### config.mk
export PLATFORM = ihp-sg13g2
export DESIGN_NAME = enc_instr
export DESIGN_NICKNAME = d
export VERILOG_FILES = /design/src/rtl/enc_pkg.sv /design/src/rtl/enc_instr_pack.sv /design/src/rtl/enc_instr.sv
export SDC_FILE = /design/constraint.sdc
export NUM_CORES = 1
export LEC_CHECK = 0
export ABC_AREA = 0
export ABC_CLOCK_PERIOD_IN_PS = 2500
export BUFFER_PORTS_ARGS = -buffer_cell sg13g2_buf_2
export CORE_MARGIN = 25
export CORE_UTILIZATION = 47
export DETAILED_ROUTE_END_ITERATION = 8
export PLACE_DENSITY_LB_ADDON = 0.05
export SETUP_SLACK_MARGIN = 0.02
export SYNTH_ARGS = -nofsm -noshare
export SYNTH_HDL_FRONTEND = slang
export SYNTH_SLANG_ARGS = --single-unit
### constraint.sdc
create_clock -name clk -period 2.5 [get_ports clk]
set_input_delay 0.25 -clock clk [delete_from_list [all_inputs] [get_ports clk]]
set_output_delay 0.25 -clock clk [all_outputs]
set_load 0.02 [all_outputs]
### src/rtl/enc_pkg.sv
// Shared types and constants for the RV32 instruction encoder:
// request classes, error causes, base opcodes and immediate ranges.
package enc_pkg;

  typedef enum logic [3:0] {
    CLS_LW    = 4'd0,
    CLS_SW    = 4'd1,
    CLS_R     = 4'd2,
    CLS_B     = 4'd3,
    CLS_I     = 4'd4,
    CLS_JAL   = 4'd5,
    CLS_AUIPC = 4'd6,
    CLS_LUI   = 4'd7,
    CLS_JALR  = 4'd8,
    CLS_F     = 4'd9,
    CLS_LI    = 4'd10
  } enc_class_e;

  typedef enum logic [1:0] {
    ERR_RANGE    = 2'd0,
    ERR_ALIGN    = 2'd1,
    ERR_OVERFLOW = 2'd2,
    ERR_CLASS    = 2'd3
  } enc_err_e;

  localparam logic [6:0] OP_LW    = 7'b0000011;
  localparam logic [6:0] OP_SW    = 7'b0100011;
  localparam logic [6:0] OP_R     = 7'b0110011;
  localparam logic [6:0] OP_B     = 7'b1100011;
  localparam logic [6:0] OP_I     = 7'b0010011;
  localparam logic [6:0] OP_JAL   = 7'b1101111;
  localparam logic [6:0] OP_AUIPC = 7'b0010111;
  localparam logic [6:0] OP_LUI   = 7'b0110111;
  localparam logic [6:0] OP_JALR  = 7'b1100111;
  localparam logic [6:0] OP_F     = 7'b1010011;

  localparam int IMM12_MIN = -2048;
  localparam int IMM12_MAX = 2047;
  localparam int IMM13_MIN = -4096;
  localparam int IMM13_MAX = 4094;
  localparam int IMM21_MIN = -1048576;
  localparam int IMM21_MAX = 1048574;

  function automatic logic in_range(input logic signed [31:0] v, input int lo, input int hi);
    return (v >= lo) && (v <= hi);
  endfunction

  function automatic logic [6:0] opcode_of(input logic [3:0] cls);
    case (cls)
      CLS_LW:    return OP_LW;
      CLS_SW:    return OP_SW;
      CLS_R:     return OP_R;
      CLS_B:     return OP_B;
      CLS_I:     return OP_I;
      CLS_JAL:   return OP_JAL;
      CLS_AUIPC: return OP_AUIPC;
      CLS_LUI:   return OP_LUI;
      CLS_JALR:  return OP_JALR;
      CLS_F:     return OP_F;
      default:   return 7'd0;
    endcase
  endfunction

endpackage

### src/rtl/enc_instr_pack.sv
// Combinational field packer: one request in, its machine word(s) and any
// encoding error out. LI yields either a single ADDI or a LUI/ADDI pair.
module enc_instr_pack
  import enc_pkg::*;
(
  input  logic [3:0]  cls,
  input  logic [2:0]  fun3,
  input  logic [6:0]  fun7,
  input  logic [4:0]  rd,
  input  logic [4:0]  rs1,
  input  logic [4:0]  rs2,
  input  logic [31:0] imm,
  output logic [31:0] word,
  output logic [31:0] lo_word,
  output logic        two_words,
  output logic        err_valid,
  output enc_err_e    err_code
);

  logic signed [31:0] simm;
  logic [6:0]         op;
  logic [19:0]        lui_hi;

  always_comb begin
    simm      = imm;
    op        = opcode_of(cls);
    // Rounds the upper part so the sign-extended ADDI low half lands exactly.
    lui_hi    = imm[31:12] + {19'd0, imm[11]};
    word      = 32'd0;
    lo_word   = 32'd0;
    two_words = 1'b0;
    err_valid = 1'b0;
    err_code  = ERR_RANGE;
    case (cls)
      CLS_LW, CLS_I, CLS_JALR: begin
        if (cls == CLS_I && (fun3 == 3'b001 || fun3 == 3'b101)) begin
          word      = {fun7, imm[4:0], rs1, fun3, rd, op};
          err_valid = !in_range(simm, 0, 31);
        end else begin
          word      = {imm[11:0], rs1, fun3, rd, op};
          err_valid = !in_range(simm, IMM12_MIN, IMM12_MAX);
        end
      end
      CLS_SW: begin
        word      = {imm[11:5], rs2, rs1, fun3, imm[4:0], op};
        err_valid = !in_range(simm, IMM12_MIN, IMM12_MAX);
      end
      CLS_B: begin
        word      = {imm[12], imm[10:5], rs2, rs1, fun3, imm[4:1], imm[11], op};
        err_valid = imm[0] || !in_range(simm, IMM13_MIN, IMM13_MAX);
        err_code  = imm[0] ? ERR_ALIGN : ERR_RANGE;
      end
      CLS_JAL: begin
        word      = {imm[20], imm[10:1], imm[11], imm[19:12], rd, op};
        err_valid = imm[0] || !in_range(simm, IMM21_MIN, IMM21_MAX);
        err_code  = imm[0] ? ERR_ALIGN : ERR_RANGE;
      end
      CLS_LUI, CLS_AUIPC: word = {imm[19:0], rd, op};
      CLS_R, CLS_F:       word = {fun7, rs2, rs1, fun3, rd, op};
      CLS_LI: begin
        if (in_range(simm, IMM12_MIN, IMM12_MAX)) begin
          word = {imm[11:0], 5'd0, 3'b000, rd, OP_I};
        end else begin
          word      = {lui_hi, rd, OP_LUI};
          lo_word   = {imm[11:0], rd, 3'b000, rd, OP_I};
          two_words = 1'b1;
        end
      end
      default: begin
        err_valid = 1'b1;
        err_code  = ERR_CLASS;
      end
    endcase
  end

endmodule

### src/rtl/enc_instr.sv
// Streaming RV32 encoder: accepts field-level requests and writes packed words
// to imem from BASE_ADDR. Define ENC_INSTR_CHECKSUM_EN for a running word sum.
module enc_instr
  import enc_pkg::*;
#(
  parameter int ADDR_W    = 10,
  parameter int BASE_ADDR = 0
) (
  input  logic              clk,
  input  logic              rst_n,
  input  logic              start,
  input  logic              in_valid,
  output logic              in_ready,
  input  logic [3:0]        in_class,
  input  logic [2:0]        in_fun3,
  input  logic [6:0]        in_fun7,
  input  logic [4:0]        in_rd,
  input  logic [4:0]        in_rs1,
  input  logic [4:0]        in_rs2,
  input  logic [31:0]       in_imm,
  input  logic              in_last,
  output logic              out_we,
  output logic [ADDR_W-1:0] out_addr,
  output logic [31:0]       out_data,
  output logic              done,
  output logic              err,
  output logic [1:0]        err_code,
  output logic [ADDR_W-1:0] err_addr
`ifdef ENC_INSTR_CHECKSUM_EN
  ,
  output logic [31:0]       checksum
`endif
);

  typedef enum logic [1:0] {S_IDLE = 2'd0, S_LI2 = 2'd1, S_DONE = 2'd2} state_e;

  // One extra pointer bit records a wrap past the last imem word.
  localparam logic [ADDR_W:0] BASE_PTR = (ADDR_W+1)'(BASE_ADDR);
  localparam logic [ADDR_W:0] PTR_ONE  = (ADDR_W+1)'(1);

  state_e              state_q, state_d;
  logic [ADDR_W:0]     ptr_q, ptr_d;
  logic [31:0]         lo_word_q, lo_word_d;
  logic                last_q, last_d;
  logic                out_we_q, out_we_d;
  logic [ADDR_W-1:0]   out_addr_q, out_addr_d;
  logic [31:0]         out_data_q, out_data_d;
  logic                done_q, done_d;
  logic                err_q, err_d;
  enc_err_e            err_code_q, err_code_d;
  logic [ADDR_W-1:0]   err_addr_q, err_addr_d;

  logic [31:0] pk_word, pk_lo;
  logic        pk_two, pk_err;
  enc_err_e    pk_code;
  logic        fire, wr_req, wr_ok, raise;
  logic [31:0] wr_word;
  enc_err_e    raise_code;

  enc_instr_pack u_pack (
    .cls       (in_class),
    .fun3      (in_fun3),
    .fun7      (in_fun7),
    .rd        (in_rd),
    .rs1       (in_rs1),
    .rs2       (in_rs2),
    .imm       (in_imm),
    .word      (pk_word),
    .lo_word   (pk_lo),
    .two_words (pk_two),
    .err_valid (pk_err),
    .err_code  (pk_code)
  );

  assign in_ready = rst_n && !start && (state_q == S_IDLE);
  assign fire     = in_valid && in_ready;

  always_comb begin
    state_d    = state_q;
    ptr_d      = ptr_q;
    lo_word_d  = lo_word_q;
    last_d     = last_q;
    out_we_d   = 1'b0;
    out_addr_d = out_addr_q;
    out_data_d = out_data_q;
    done_d     = (state_q == S_DONE);
    err_d      = err_q;
    err_code_d = err_code_q;
    err_addr_d = err_addr_q;
    wr_req     = 1'b0;
    wr_ok      = 1'b0;
    wr_word    = 32'd0;
    raise      = 1'b0;
    raise_code = ERR_RANGE;
    if (start) begin
      state_d    = S_IDLE;
      ptr_d      = BASE_PTR;
      out_addr_d = BASE_PTR[ADDR_W-1:0];
      done_d     = 1'b0;
      err_d      = 1'b0;
      err_code_d = ERR_RANGE;
      err_addr_d = '0;
    end else begin
      case (state_q)
        S_IDLE: begin
          if (fire && pk_err) begin
            raise      = 1'b1;
            raise_code = pk_code;
            if (in_last) state_d = S_DONE;
          end else if (fire) begin
            wr_req  = 1'b1;
            wr_word = pk_word;
            if (pk_two) begin
              state_d   = S_LI2;
              lo_word_d = pk_lo;
              last_d    = in_last;
            end else if (in_last) begin
              state_d = S_DONE;
            end
          end
        end
        S_LI2: begin
          wr_req  = 1'b1;
          wr_word = lo_word_q;
          state_d = last_q ? S_DONE : S_IDLE;
        end
        default: ;
      endcase
      if (wr_req && ptr_q[ADDR_W]) begin
        raise      = 1'b1;
        raise_code = ERR_OVERFLOW;
        state_d    = S_DONE;
      end else if (wr_req) begin
        wr_ok      = 1'b1;
        out_we_d   = 1'b1;
        out_addr_d = ptr_q[ADDR_W-1:0];
        out_data_d = wr_word;
        ptr_d      = ptr_q + PTR_ONE;
      end
      if (raise) begin
        err_d = 1'b1;
        if (!err_q) begin
          err_code_d = raise_code;
          err_addr_d = ptr_q[ADDR_W-1:0];
        end
      end
    end
  end

  always_ff @(posedge clk) begin
    if (!rst_n) begin
      state_q    <= S_IDLE;
      ptr_q      <= BASE_PTR;
      lo_word_q  <= 32'd0;
      last_q     <= 1'b0;
      out_we_q   <= 1'b0;
      out_addr_q <= BASE_PTR[ADDR_W-1:0];
      out_data_q <= 32'd0;
      done_q     <= 1'b0;
      err_q      <= 1'b0;
      err_code_q <= ERR_RANGE;
      err_addr_q <= '0;
    end else begin
      state_q    <= state_d;
      ptr_q      <= ptr_d;
      lo_word_q  <= lo_word_d;
      last_q     <= last_d;
      out_we_q   <= out_we_d;
      out_addr_q <= out_addr_d;
      out_data_q <= out_data_d;
      done_q     <= done_d;
      err_q      <= err_d;
      err_code_q <= err_code_d;
      err_addr_q <= err_addr_d;
    end
  end

  assign out_we   = out_we_q;
  assign out_addr = out_addr_q;
  assign out_data = out_data_q;
  assign done     = done_q;
  assign err      = err_q;
  assign err_code = err_code_q;
  assign err_addr = err_addr_q;

`ifdef ENC_INSTR_CHECKSUM_EN
  logic [31:0] checksum_q, checksum_d;

  always_comb begin
    checksum_d = checksum_q;
    if (start)      checksum_d = 32'd0;
    else if (wr_ok) checksum_d = checksum_q + wr_word;
  end

  always_ff @(posedge clk) begin
    if (!rst_n) checksum_q <= 32'd0;
    else        checksum_q <= checksum_d;
  end

  assign checksum = checksum_q;
`endif

endmodule

* Word-level counts from Yosys, hierarchy flattened
Memory sizes are Yosys's and may differ from the RTL's.
Index checks and enable logic that the tools add are counted.
** Word-level totals
- Register bits :: 103
- ROM bits :: 112
- Bits of input ports :: 66
- Output and inout port bits :: 58
- Logic and storage cells :: 113
- Memories kept :: 1
** Memory list
- (name not given) :: depth 16, bits a word 7, read ports 1, clocked after memory_dff 0, wr ports 0, line enc_pkg.sv:49 : case (cls)
** Operators by class
- Add/subtract/negate cells :: 2
- $lt $le $gt $ge :: 8
- Equal/unequal tests :: 16
- Multiplexer cells :: 33
- Bitwise logic cells :: 5
- Reductions and logical operators :: 36
** Operator list (count)
- 32-bit one-hot mux with 7 select lines :: 1
- 32-bit two-way mux :: 6
- 32-bit one-hot mux with 2 select lines :: 1
- 32-bit by 1-bit greater-or-equal comparator with 1-bit output, second input constant :: 1
- 32-bit by 12-bit greater-or-equal comparator with 1-bit output, second input constant :: 1
- 32-bit by 13-bit greater-or-equal comparator with 1-bit output, second input constant :: 1
- 32-bit by 21-bit greater-or-equal comparator with 1-bit output, second input constant :: 1
- 32-bit by 12-bit <= comparator with 1-bit output, second input constant :: 1
- 32-bit by 13-bit <= comparator with 1-bit output, second input constant :: 1
- 32-bit by 21-bit <= comparator with 1-bit output, second input constant :: 1
- 32-bit by 6-bit <= comparator with 1-bit output, second input constant :: 1
- 20-bit by 1-bit adder with 20-bit output :: 1
- 2-bit two-way mux :: 9
- 4-bit by 3-bit == test with 1-bit output, second input constant :: 4
- 4-bit == test, second input constant :: 3
- 1-bit two-way mux :: 12
- 11-bit by 1-bit adder with 11-bit output, second input constant :: 1
- 1-bit logical AND :: 10
- 9-bit OR reduction :: 1
- 4-bit by 2-bit == test with 1-bit output, second input constant :: 2
- 2-bit one-hot mux with 2 select lines :: 2
- 2-bit AND reduction :: 4
- 2-bit OR reduction :: 4
- 3-bit OR reduction :: 2
- 19 further kinds :: 29

* Longest topological paths before layout
Gate-level depths: netlist (run 1).
- Word-level depth :: 13
- Depth in mapped cells :: 12
- Depth with buffers taken out :: 8

* Modules after synthesis
A second synthesis (run 1) with hierarchy kept.
** Unflattened totals
- Cell total of the unflattened synthesis :: 848
- Area, all modules :: 12776.2 um2
** Modules (own cells, without submodules)
- enc_instr :: times used 1, cells each 543, area each 9785.1 um2, sequential area each 5045.8 um2
- enc_instr_pack :: times used 1, cells each 305, area each 2991.2 um2, sequential area each 0.0 um2

* Worst setup path before layout (run 1)
Ideal clock, no wire load.
- Path type :: in2reg
- Start point :: input start
- End point :: register out_data_q[10] (netlist: out_data[10])
- Setup time :: 0.138 ns
- Data arrival time :: 1.765 ns
- Data required time :: 2.362 ns
- Setup slack :: 0.596 ns
- Stages :: 12
- Buffers on the path :: 4
- Cells stage by stage :: buf_2 nand2b_1 buf_2 nor3_1 nand2_1 nor2_1 nand4_1 o21ai_1 buf_2 nand2_2 buf_4 a221oi_1
** On the way
- Word-level cells in the longest chain between the ends :: 11
- Elaborated cells between the ends (all ways) :: 16
- Classes of those cells :: mux (7); bitwise (2); reduce/logical (7)
** Ends and longest elaborated chain
- from (decl) :: line enc_instr.sv:11 : input logic start,
- 1-bit zero test (*) :: line enc_instr.sv:75 : assign in_ready = rst_n && !start && (state_q == S_IDLE);
- 1-bit logical AND (*) (2 in a row) :: line enc_instr.sv:75
- net in_ready :: line enc_instr.sv:13 : output logic in_ready,
- 1-bit logical AND (*) :: line enc_instr.sv:76 : assign fire = in_valid && in_ready;
- 1-bit two-way mux or 1-bit logical AND (tied branches) :: line enc_instr.sv:110, enc_instr.sv:106
- 1-bit two-way mux :: line enc_instr.sv:106 : if (fire && pk_err) begin
- 1-bit one-hot mux with 2 select lines :: line enc_instr.sv:104 : case (state_q)
- 1-bit two-way mux :: line enc_instr.sv:95 : if (start) begin
- 1-bit logical AND :: line enc_instr.sv:129 : if (wr_req && ptr_q[ADDR_W]) begin
- 1-bit NOT (no source line)
- 3-bit AND reduction (no source line)
- to (signal assigned) :: line enc_instr.sv:170 : out_data_q <= out_data_d;
- to (decl) :: line enc_instr.sv:47 : logic [31:0] out_data_q, out_data_d;
The timed path passes the listed nets; every way through them passes the cells marked *. The select of a mux whose other input is x is not followed.
A chain may end at the register's enable or synchronous reset.

* Worst setup path after layout (run 1)
- Start point :: input in_imm[22]
- End point :: register ptr_q[3]
** On the way
- Word-level cells in the longest chain between the ends :: 12
- Elaborated cells between the ends (all ways) :: 27
- Classes of those cells :: order compare (8); mux (5); bitwise (1); reduce/logical (13)
** Ends and longest elaborated chain
- from (decl) :: line enc_instr.sv:20 : input logic [31:0] in_imm,
- 32-bit by 12-bit greater-or-equal comparator with 1-bit output, or another cell as far along :: line enc_pkg.sv:45 : return (v >= lo) && (v <= hi);
- 1-bit logical AND :: line enc_pkg.sv:45
- 1-bit zero test (on tied branches)
- 1-bit two-way mux, or another cell as far along :: line enc_instr_pack.sv:36 : if (cls == CLS_I && (fun3 == 3'b001 || fun3 == 3'b101)) begin
- 1-bit one-hot mux with 5 select lines (*) :: line enc_instr_pack.sv:34 : case (cls)
- 1-bit logical AND (*) :: line enc_instr.sv:106
- 1-bit two-way mux (*) :: line enc_instr.sv:106
- 1-bit one-hot mux with 2 select lines (*) :: line enc_instr.sv:104
- 1-bit two-way mux (*) :: line enc_instr.sv:95
- 1-bit logical AND :: line enc_instr.sv:129
- 1-bit NOT (no source line)
- 2-bit AND reduction (no source line) (*)
- to (signal assigned) :: line enc_instr.sv:165 : ptr_q <= ptr_d;
- to (decl) :: line enc_instr.sv:42 : logic [ADDR_W:0] ptr_q, ptr_d;
Mark *: on every way between the ends. The rest lies on a longest branch, timed or not. The select of a mux whose other input is x is not followed.

==> results.toml, run 1 <==
[status]
status = "finished, violations left"
violations = "max-fanout violations"

[sta]
drv_fanout = 1
finalMaxSlewViolations = 0
clock_skew_ps = 6.00
setup_tns_ps = 0
period_needed_ps = 2110
hold_violations = 0
slew-limit-headroom = 0.818
fin_crit_sh = 0.844
rsz0062_at_grt = "no"
setup_viol = 0
fmax_mhz = 474
tightest_slew_ps = 457

[synthesis]
postSynthCellCount = 675
syn_avg_cell_area_um2 = 14.8
yosysSeqAreaShare = 0.433
ys_ff_latch = 88
syn_area_um2 = 9960
synth_cell_types = 34
yosysWarningCount = 1

[route]
first_pass_iters = 5
wl_metal2_mm = 14.0
metal4_length_mm = 1.42
viasPerCell = 6.16
wl_mm = 26.4
ant_nets = 0
vias = 5624
wire_per_inst_um = 28.9
drc = 0
dr_wl_metal3_mm = 11.0
dr.first_iter.drc_count = 427

[power_and_ir_drop]
leakage_nw = 583
power_density_nw_per_um2 = 292
max-vdd-ir-drop_mv = 7.39

[worst_setup_path]
slowest_delay_ps = 310
crit_chain = "buf_2, nand4_1, nor4_2, nand2_2, a221oi_1, nand4_1, o21ai_1, buf_1, buf_1, nand3_1, mux2_1"
path_class = "in2reg"
worstPathArrival_ps = 2290
path_max_fanout = 8
critPathCaptureType = "register"
cp_slowest_cell = "nor4_2"
crit_buf_inv = 3
critPathRequiredTime_ps = 2680
path_delay_family = "simple AND/OR/NAND/NOR gates"
start_kind = "input pin"

[layout]
seq_area_um2 = 4310
final_layout_size_suffix_gt1_frac = 0.161
n_fill_cell = 1171
area_growth_syn_to_layout_pct = 24.8
post-route-util = 0.597
antenna_cells = 0
multiInputGateArea_um2 = 4890
nets = 973

[cts]
root_buffer = "buf_8"
cts_buffers = 17
hold_buffers = 0
cts_tree = "built"
cts_resized = 0
h-tree-depth = 4
cts.sinks = 88
clockBufferDepth = 2
clk_pin_slew_ps = 30
insertion_delay_ps = 290
cts_setup_buffers = 0

[flow_run]
maxCapViolCount = 0

[grt]
antenna_found_initial = 0
grt_pass1_wl_mm = 40.5
grtUsageTotal = 0.0914
grt_start_max_net_pins = 17
gr-total-overflow = 0
grt_pass1_vias = 5738

[die]
core_area_um2 = 20800
ios = 124
rows = 38
die_area_um2 = 38300
nWellTaps = 0
die_h_um = 196
dieWidth_um = 196
initial_core_util = 0.479

[placement]
place_hpwl_mm = 21.7
gp_congestion = 0.534
portBuffers = 123

[worst_hold_path]
hold_class = "in2reg"
## Yosys cell counts, drive strengths merged
library cell / n / share of area
dfrbpq: 88 / 0.43
nand2: 78 / 0.058
a21oi: 61 / 0.056
buf: 58 / 0.053
o21ai: 52 / 0.047
inv: 42 / 0.023
a221oi: 37 / 0.054
a22oi: 37 / 0.040
nor2: 35 / 0.026
and2: 30 / 0.027
nand2b: 23 / 0.021
nand3: 17 / 0.015
or2: 15 / 0.014
mux2: 14 / 0.025
a21o: 13 / 0.017
nand4: 13 / 0.014
nor4: 12 / 0.014
nor3: 10 / 0.011
xnor2: 9 / 0.013
or3: 6 / 0.0076
xor2: 6 / 0.0087
nand3b: 5 / 0.0064
nor2b: 5 / 0.0046
and4: 4 / 0.0058
and3: 2 / 0.0025
or4: 2 / 0.0029
tiehi: 1 / 0.00073
## state kept, by name (all words and copies together) (netlist names)
signal / count
done: 1
err: 1
err_addr: 10
err_code: 2
last_q: 1
lo_word_q: 18
out_addr: 10
out_data: 31
out_we: 1
ptr_q: 11
state_q: 2
## layout by cell type (no fill, tap or decap)
master	instances
nor2b_1	5
a21o_1	13
dfrbpq_1	88
nor2_2	1
a21oi_1	61
inv_1	50
buf_8	2
and2_1	30
nand2b_1	23
and4_1	4
or4_1	2
xnor2_1	9
or2_1	15
nand2_1	76
nor2_1	34
nand4_1	13
a22oi_1	37
buf_2	123
buf_16	16
tiehi	88
xor2_1	6
nand2_2	2
and3_1	2
nand3b_1	5
o21ai_1	52
nand3_1	17
buf_1	60
nor4_1	11
nor3_2	2
nor3_1	8
mux2_1	14
or3_1	6
a221oi_1	37
nor4_2	1
## layer usage
layer,global-route usage,up-vias,share of wire
Metal3,0.132,214,0.42
Metal2,0.241,2567,0.53
Metal4,0.00445,0,0.054
Metal5,0,-,0
Metal1,-,2843,-
## report_power, final
part / switching [mW] / internal (mW)
sequential: 0.00579 / 1.93
combinational: 0.178 / 0.0979
clock: 0.455 / 0.966
## per-stage QoR
step | cells | hold WS [ps] | area, um^2 | power (mW) | setup slack, ps
5_1_grt | 913 | 174 | 12400 | 3.73 | 280
3_3_place_gp | 888 | 286 | 11600 | 2.22 | 203
4_1_cts | 913 | 156 | 12400 | 3.65 | 460
2_1_floorplan | 762 | 279 | 10600 | 2.11 | 596
3_5_place_dp | 888 | 287 | 11600 | 2.22 | 132
6_report | 913 | 169 | 12400 | 3.63 | 390
## worst paths after layout
kind,start,endpoint,slack (ps),depth (start not counted)
max,in_imm[22],ptr_q[3],390,11
min,rst_n,lo_word_q[15],170,2
max reg2reg,state_q[0],ptr_q[3],620,9
min reg2reg,out_data[3],out_data[3],290,2
## cell type report
cell class	instances	area share
inverter	42	0.0184
tie	88	0.0514
clock inverter	8	0.00350
sequential	88	0.347
timing repair buffer	184	0.127
multi-input combinational	486	0.393
clock buffer	17	0.0603
## cells by family after synthesis
group	after synthesis	share of synthesized area
xor gates and xnor gates	15	0.0219
DFF	88	0.433
other	1	0.000728
muxes	14	0.0255
buffers and inverters	100	0.0759
AOI/OAI and AO/OA	200	0.214
and+or+nand+nor	257	0.230
Note: power is estimated with default switching activity, not from simulation.
==> inputs of run 2 (changes only) <==
--- a/config.mk
+++ b/config.mk
@@ -5,8 +5,8 @@
 export SDC_FILE = /design/constraint.sdc
 export NUM_CORES = 1
 export LEC_CHECK = 0
-export ABC_AREA = 0
-export ABC_CLOCK_PERIOD_IN_PS = 2500
+export ABC_AREA = 1
+export ABC_CLOCK_PERIOD_IN_PS = 2200
 export BUFFER_PORTS_ARGS = -buffer_cell sg13g2_buf_2
 export CORE_MARGIN = 25
 export CORE_UTILIZATION = 47
==> constraint.sdc (replaced) <==
create_clock -name clk -period 2.2 [get_ports clk]
set_input_delay 0.22 -clock clk [delete_from_list [all_inputs] [get_ports clk]]
set_output_delay 0.22 -clock clk [all_outputs]
set_load 0.02 [all_outputs]
==> results.toml, run 2 <==
[status]
status = "finished, violations left"
violations = "max-fanout violations"

[route]
viasPerCell = 5.62
first_pass_iters = 5
dr.first_iter.drc_count = 291
wl_mm = 25.5
ant_nets = 0
drc = 0
vias = 5617
wire_per_inst_um = 25.5

[worst_setup_path]
worstPathArrival_ps = 2020
r2r-start = "state_q[0]"
path_class = "in2reg"
critPathCaptureType = "register"
critPathRequiredTime_ps = 2370
cp-startpoint = "in_class[2]"
path_max_fanout = 8
start_kind = "input pin"

[power_and_ir_drop]
max-vdd-ir-drop_mv = 7.30
leakage_nw = 568
power_density_nw_per_um2 = 329

[sta]
hold_violations = 0
fin_ws_ps = 346
period_needed_ps = 1850
fmax_mhz = 539
tightest_slew_ps = 352
finalMaxSlewViolations = 0
rsz0062_at_grt = "no"
drv_fanout = 1
clock_skew_ps = 6.51
fin_crit_sh = 0.843
setup_tns_ps = 0
setup_viol = 0
slew-limit-headroom = 0.860

[synthesis]
ys.flop_type = "dfrbpq_1"
synth_common_cells = "nand2_1 (130), nor2_1 (104), dfrbpq_1 (88)"
synth_cell_types = 31
yosys.area.top_type = "dfrbpq_1"
ys_ff_latch = 88
postSynthCellCount = 752
syn_avg_cell_area_um2 = 13.3
syn_area_um2 = 9980
yosysWarningCount = 1
synth_most_common_cell = "nand2_1"
yosysSeqAreaShare = 0.432
netlist.area_leader.share = 0.432
ys_top_cells_by_area = "dfrbpq_1 (43%), nand2_1 (9.5%), nor2_1 (7.6%)"

[layout]
largest_reg_flops = 31
finalNonFillerCells = 1000
antenna_cells = 0
final_cell_mix = "nand2_1 (130), buf_2 (125), nor2_1 (104)"
final_layout_size_suffix_gt1_frac = 0.178
layout_commonest_cell = "nand2_1"
nets = 1060
area_growth_syn_to_layout_pct = 24.8

[die]
die_area_um2 = 38300
ios = 124
core_area_um2 = 20800
dieWidth_um = 196
nWellTaps = 0
initial_core_util = 0.479
rows = 38
die_h_um = 196

[cts]
cts_resized = 0
cts_setup_buffers = 0
insertion_delay_ps = 300
cts.sinks = 88
cts_buffers = 17
cts_tree = "built"
root_buffer = "buf_8"
clockBufferDepth = 2
clk_pin_slew_ps = 30
h-tree-depth = 4
hold_buffers = 0

[grt]
grt_start_max_net_pins = 17
grt_pass1_wl_mm = 39.4
gr-total-overflow = 0
metal4_usage = 0.00114
grt_pass1_vias = 5816
grt_busiest_layer = "Metal2"
grtUsagemetal2 = 0.208
grtUsageTotal = 0.0889
grt_util_metal3 = 0.152
antenna_found_initial = 0

[flow_run]
maxCapViolCount = 0

[placement]
gp_congestion = 0.552
dp.cells = 975
place_hpwl_mm = 21.3
pre_cts_ws_ps = 90.5
portBuffers = 123

[worst_hold_path]
worstHoldStart = "in_rd[1]"
hold_class = "in2reg"
==> run 2: area by class of cell <==
cell class / instances / area (um^2)
fillers: 1219 / 8370
multi-input cells: 544 / 4760
flip-flops and latches: 88 / 4310
repair buffers: 174 / 1500
clock buffers: 17 / 749
tie cells: 88 / 639
inverters: 81 / 452
clock inverters: 8 / 43.5
==> run 2: report_power, final <==
| part | internal [mW] | switching (mW) |
|---|---|---|
| sequential | 2.18 | 0.00501 |
| clock | 1.10 | 0.523 |
| combinational | 0.0967 | 0.193 |
==> run 2: through the flow <==
stage	hold WS, ps	cell area [um^2]	power (mW)	utilization
finish	114	12500	4.10	0.598
CTS	105	12500	4.13	0.598
detailed placement	286	11700	2.49	0.560
global route	97.5	12500	4.23	0.598
global placement	281	11700	2.49	0.560
floorplan	267	10600	2.38	-
==> run 2: logic make-up after synthesis <==
group / Yosys count / synth area share
xor gates and xnor gates: 4 / 0.00582
AOI/OAI and AO/OA: 166 / 0.162
and+or+nand+nor: 374 / 0.309
other: 1 / 0.000727
DFF: 88 / 0.432
buffers and inverters: 119 / 0.0902
==> run 2: worst paths after layout <==
path | slack (ps) | depth (start not counted) | end
worst min-delay path | 110 | 3 | lo_word_q[16]
worst min register to register | 290 | 2 | out_data[3]
worst max-delay path | 350 | 18 | out_data[24]
worst max register to register | 510 | 10 | out_data[24]
==> run 2: layer usage <==
| metal | vias to the layer above | wire [um] | part of all wire |
|---|---|---|---|
| Metal1 | 2944 | - | - |
| Metal2 | 2529 | 12300 | 0.48 |
| Metal3 | 142 | 12300 | 0.48 |
| Metal4 | 2 | 878 | 0.034 |
| Metal5 | - | 10 | 0.00039 |
==> run 2: worst max-delay path, cell delays in order <==
cell and delay, ps:
buf_2 60, inv_2 40, nor2_2 60, nand2_1 90, nor2_2 150, inv_2 100
nand2_1 80, nor3_1 90, nor2b_2 70, nand2_1 70, nor2_2 80, nand3_1 170
nand2_2 100, nand2b_2 120, nor2_2 170, buf_1 210, o21ai_1 90, nor2b_1 70
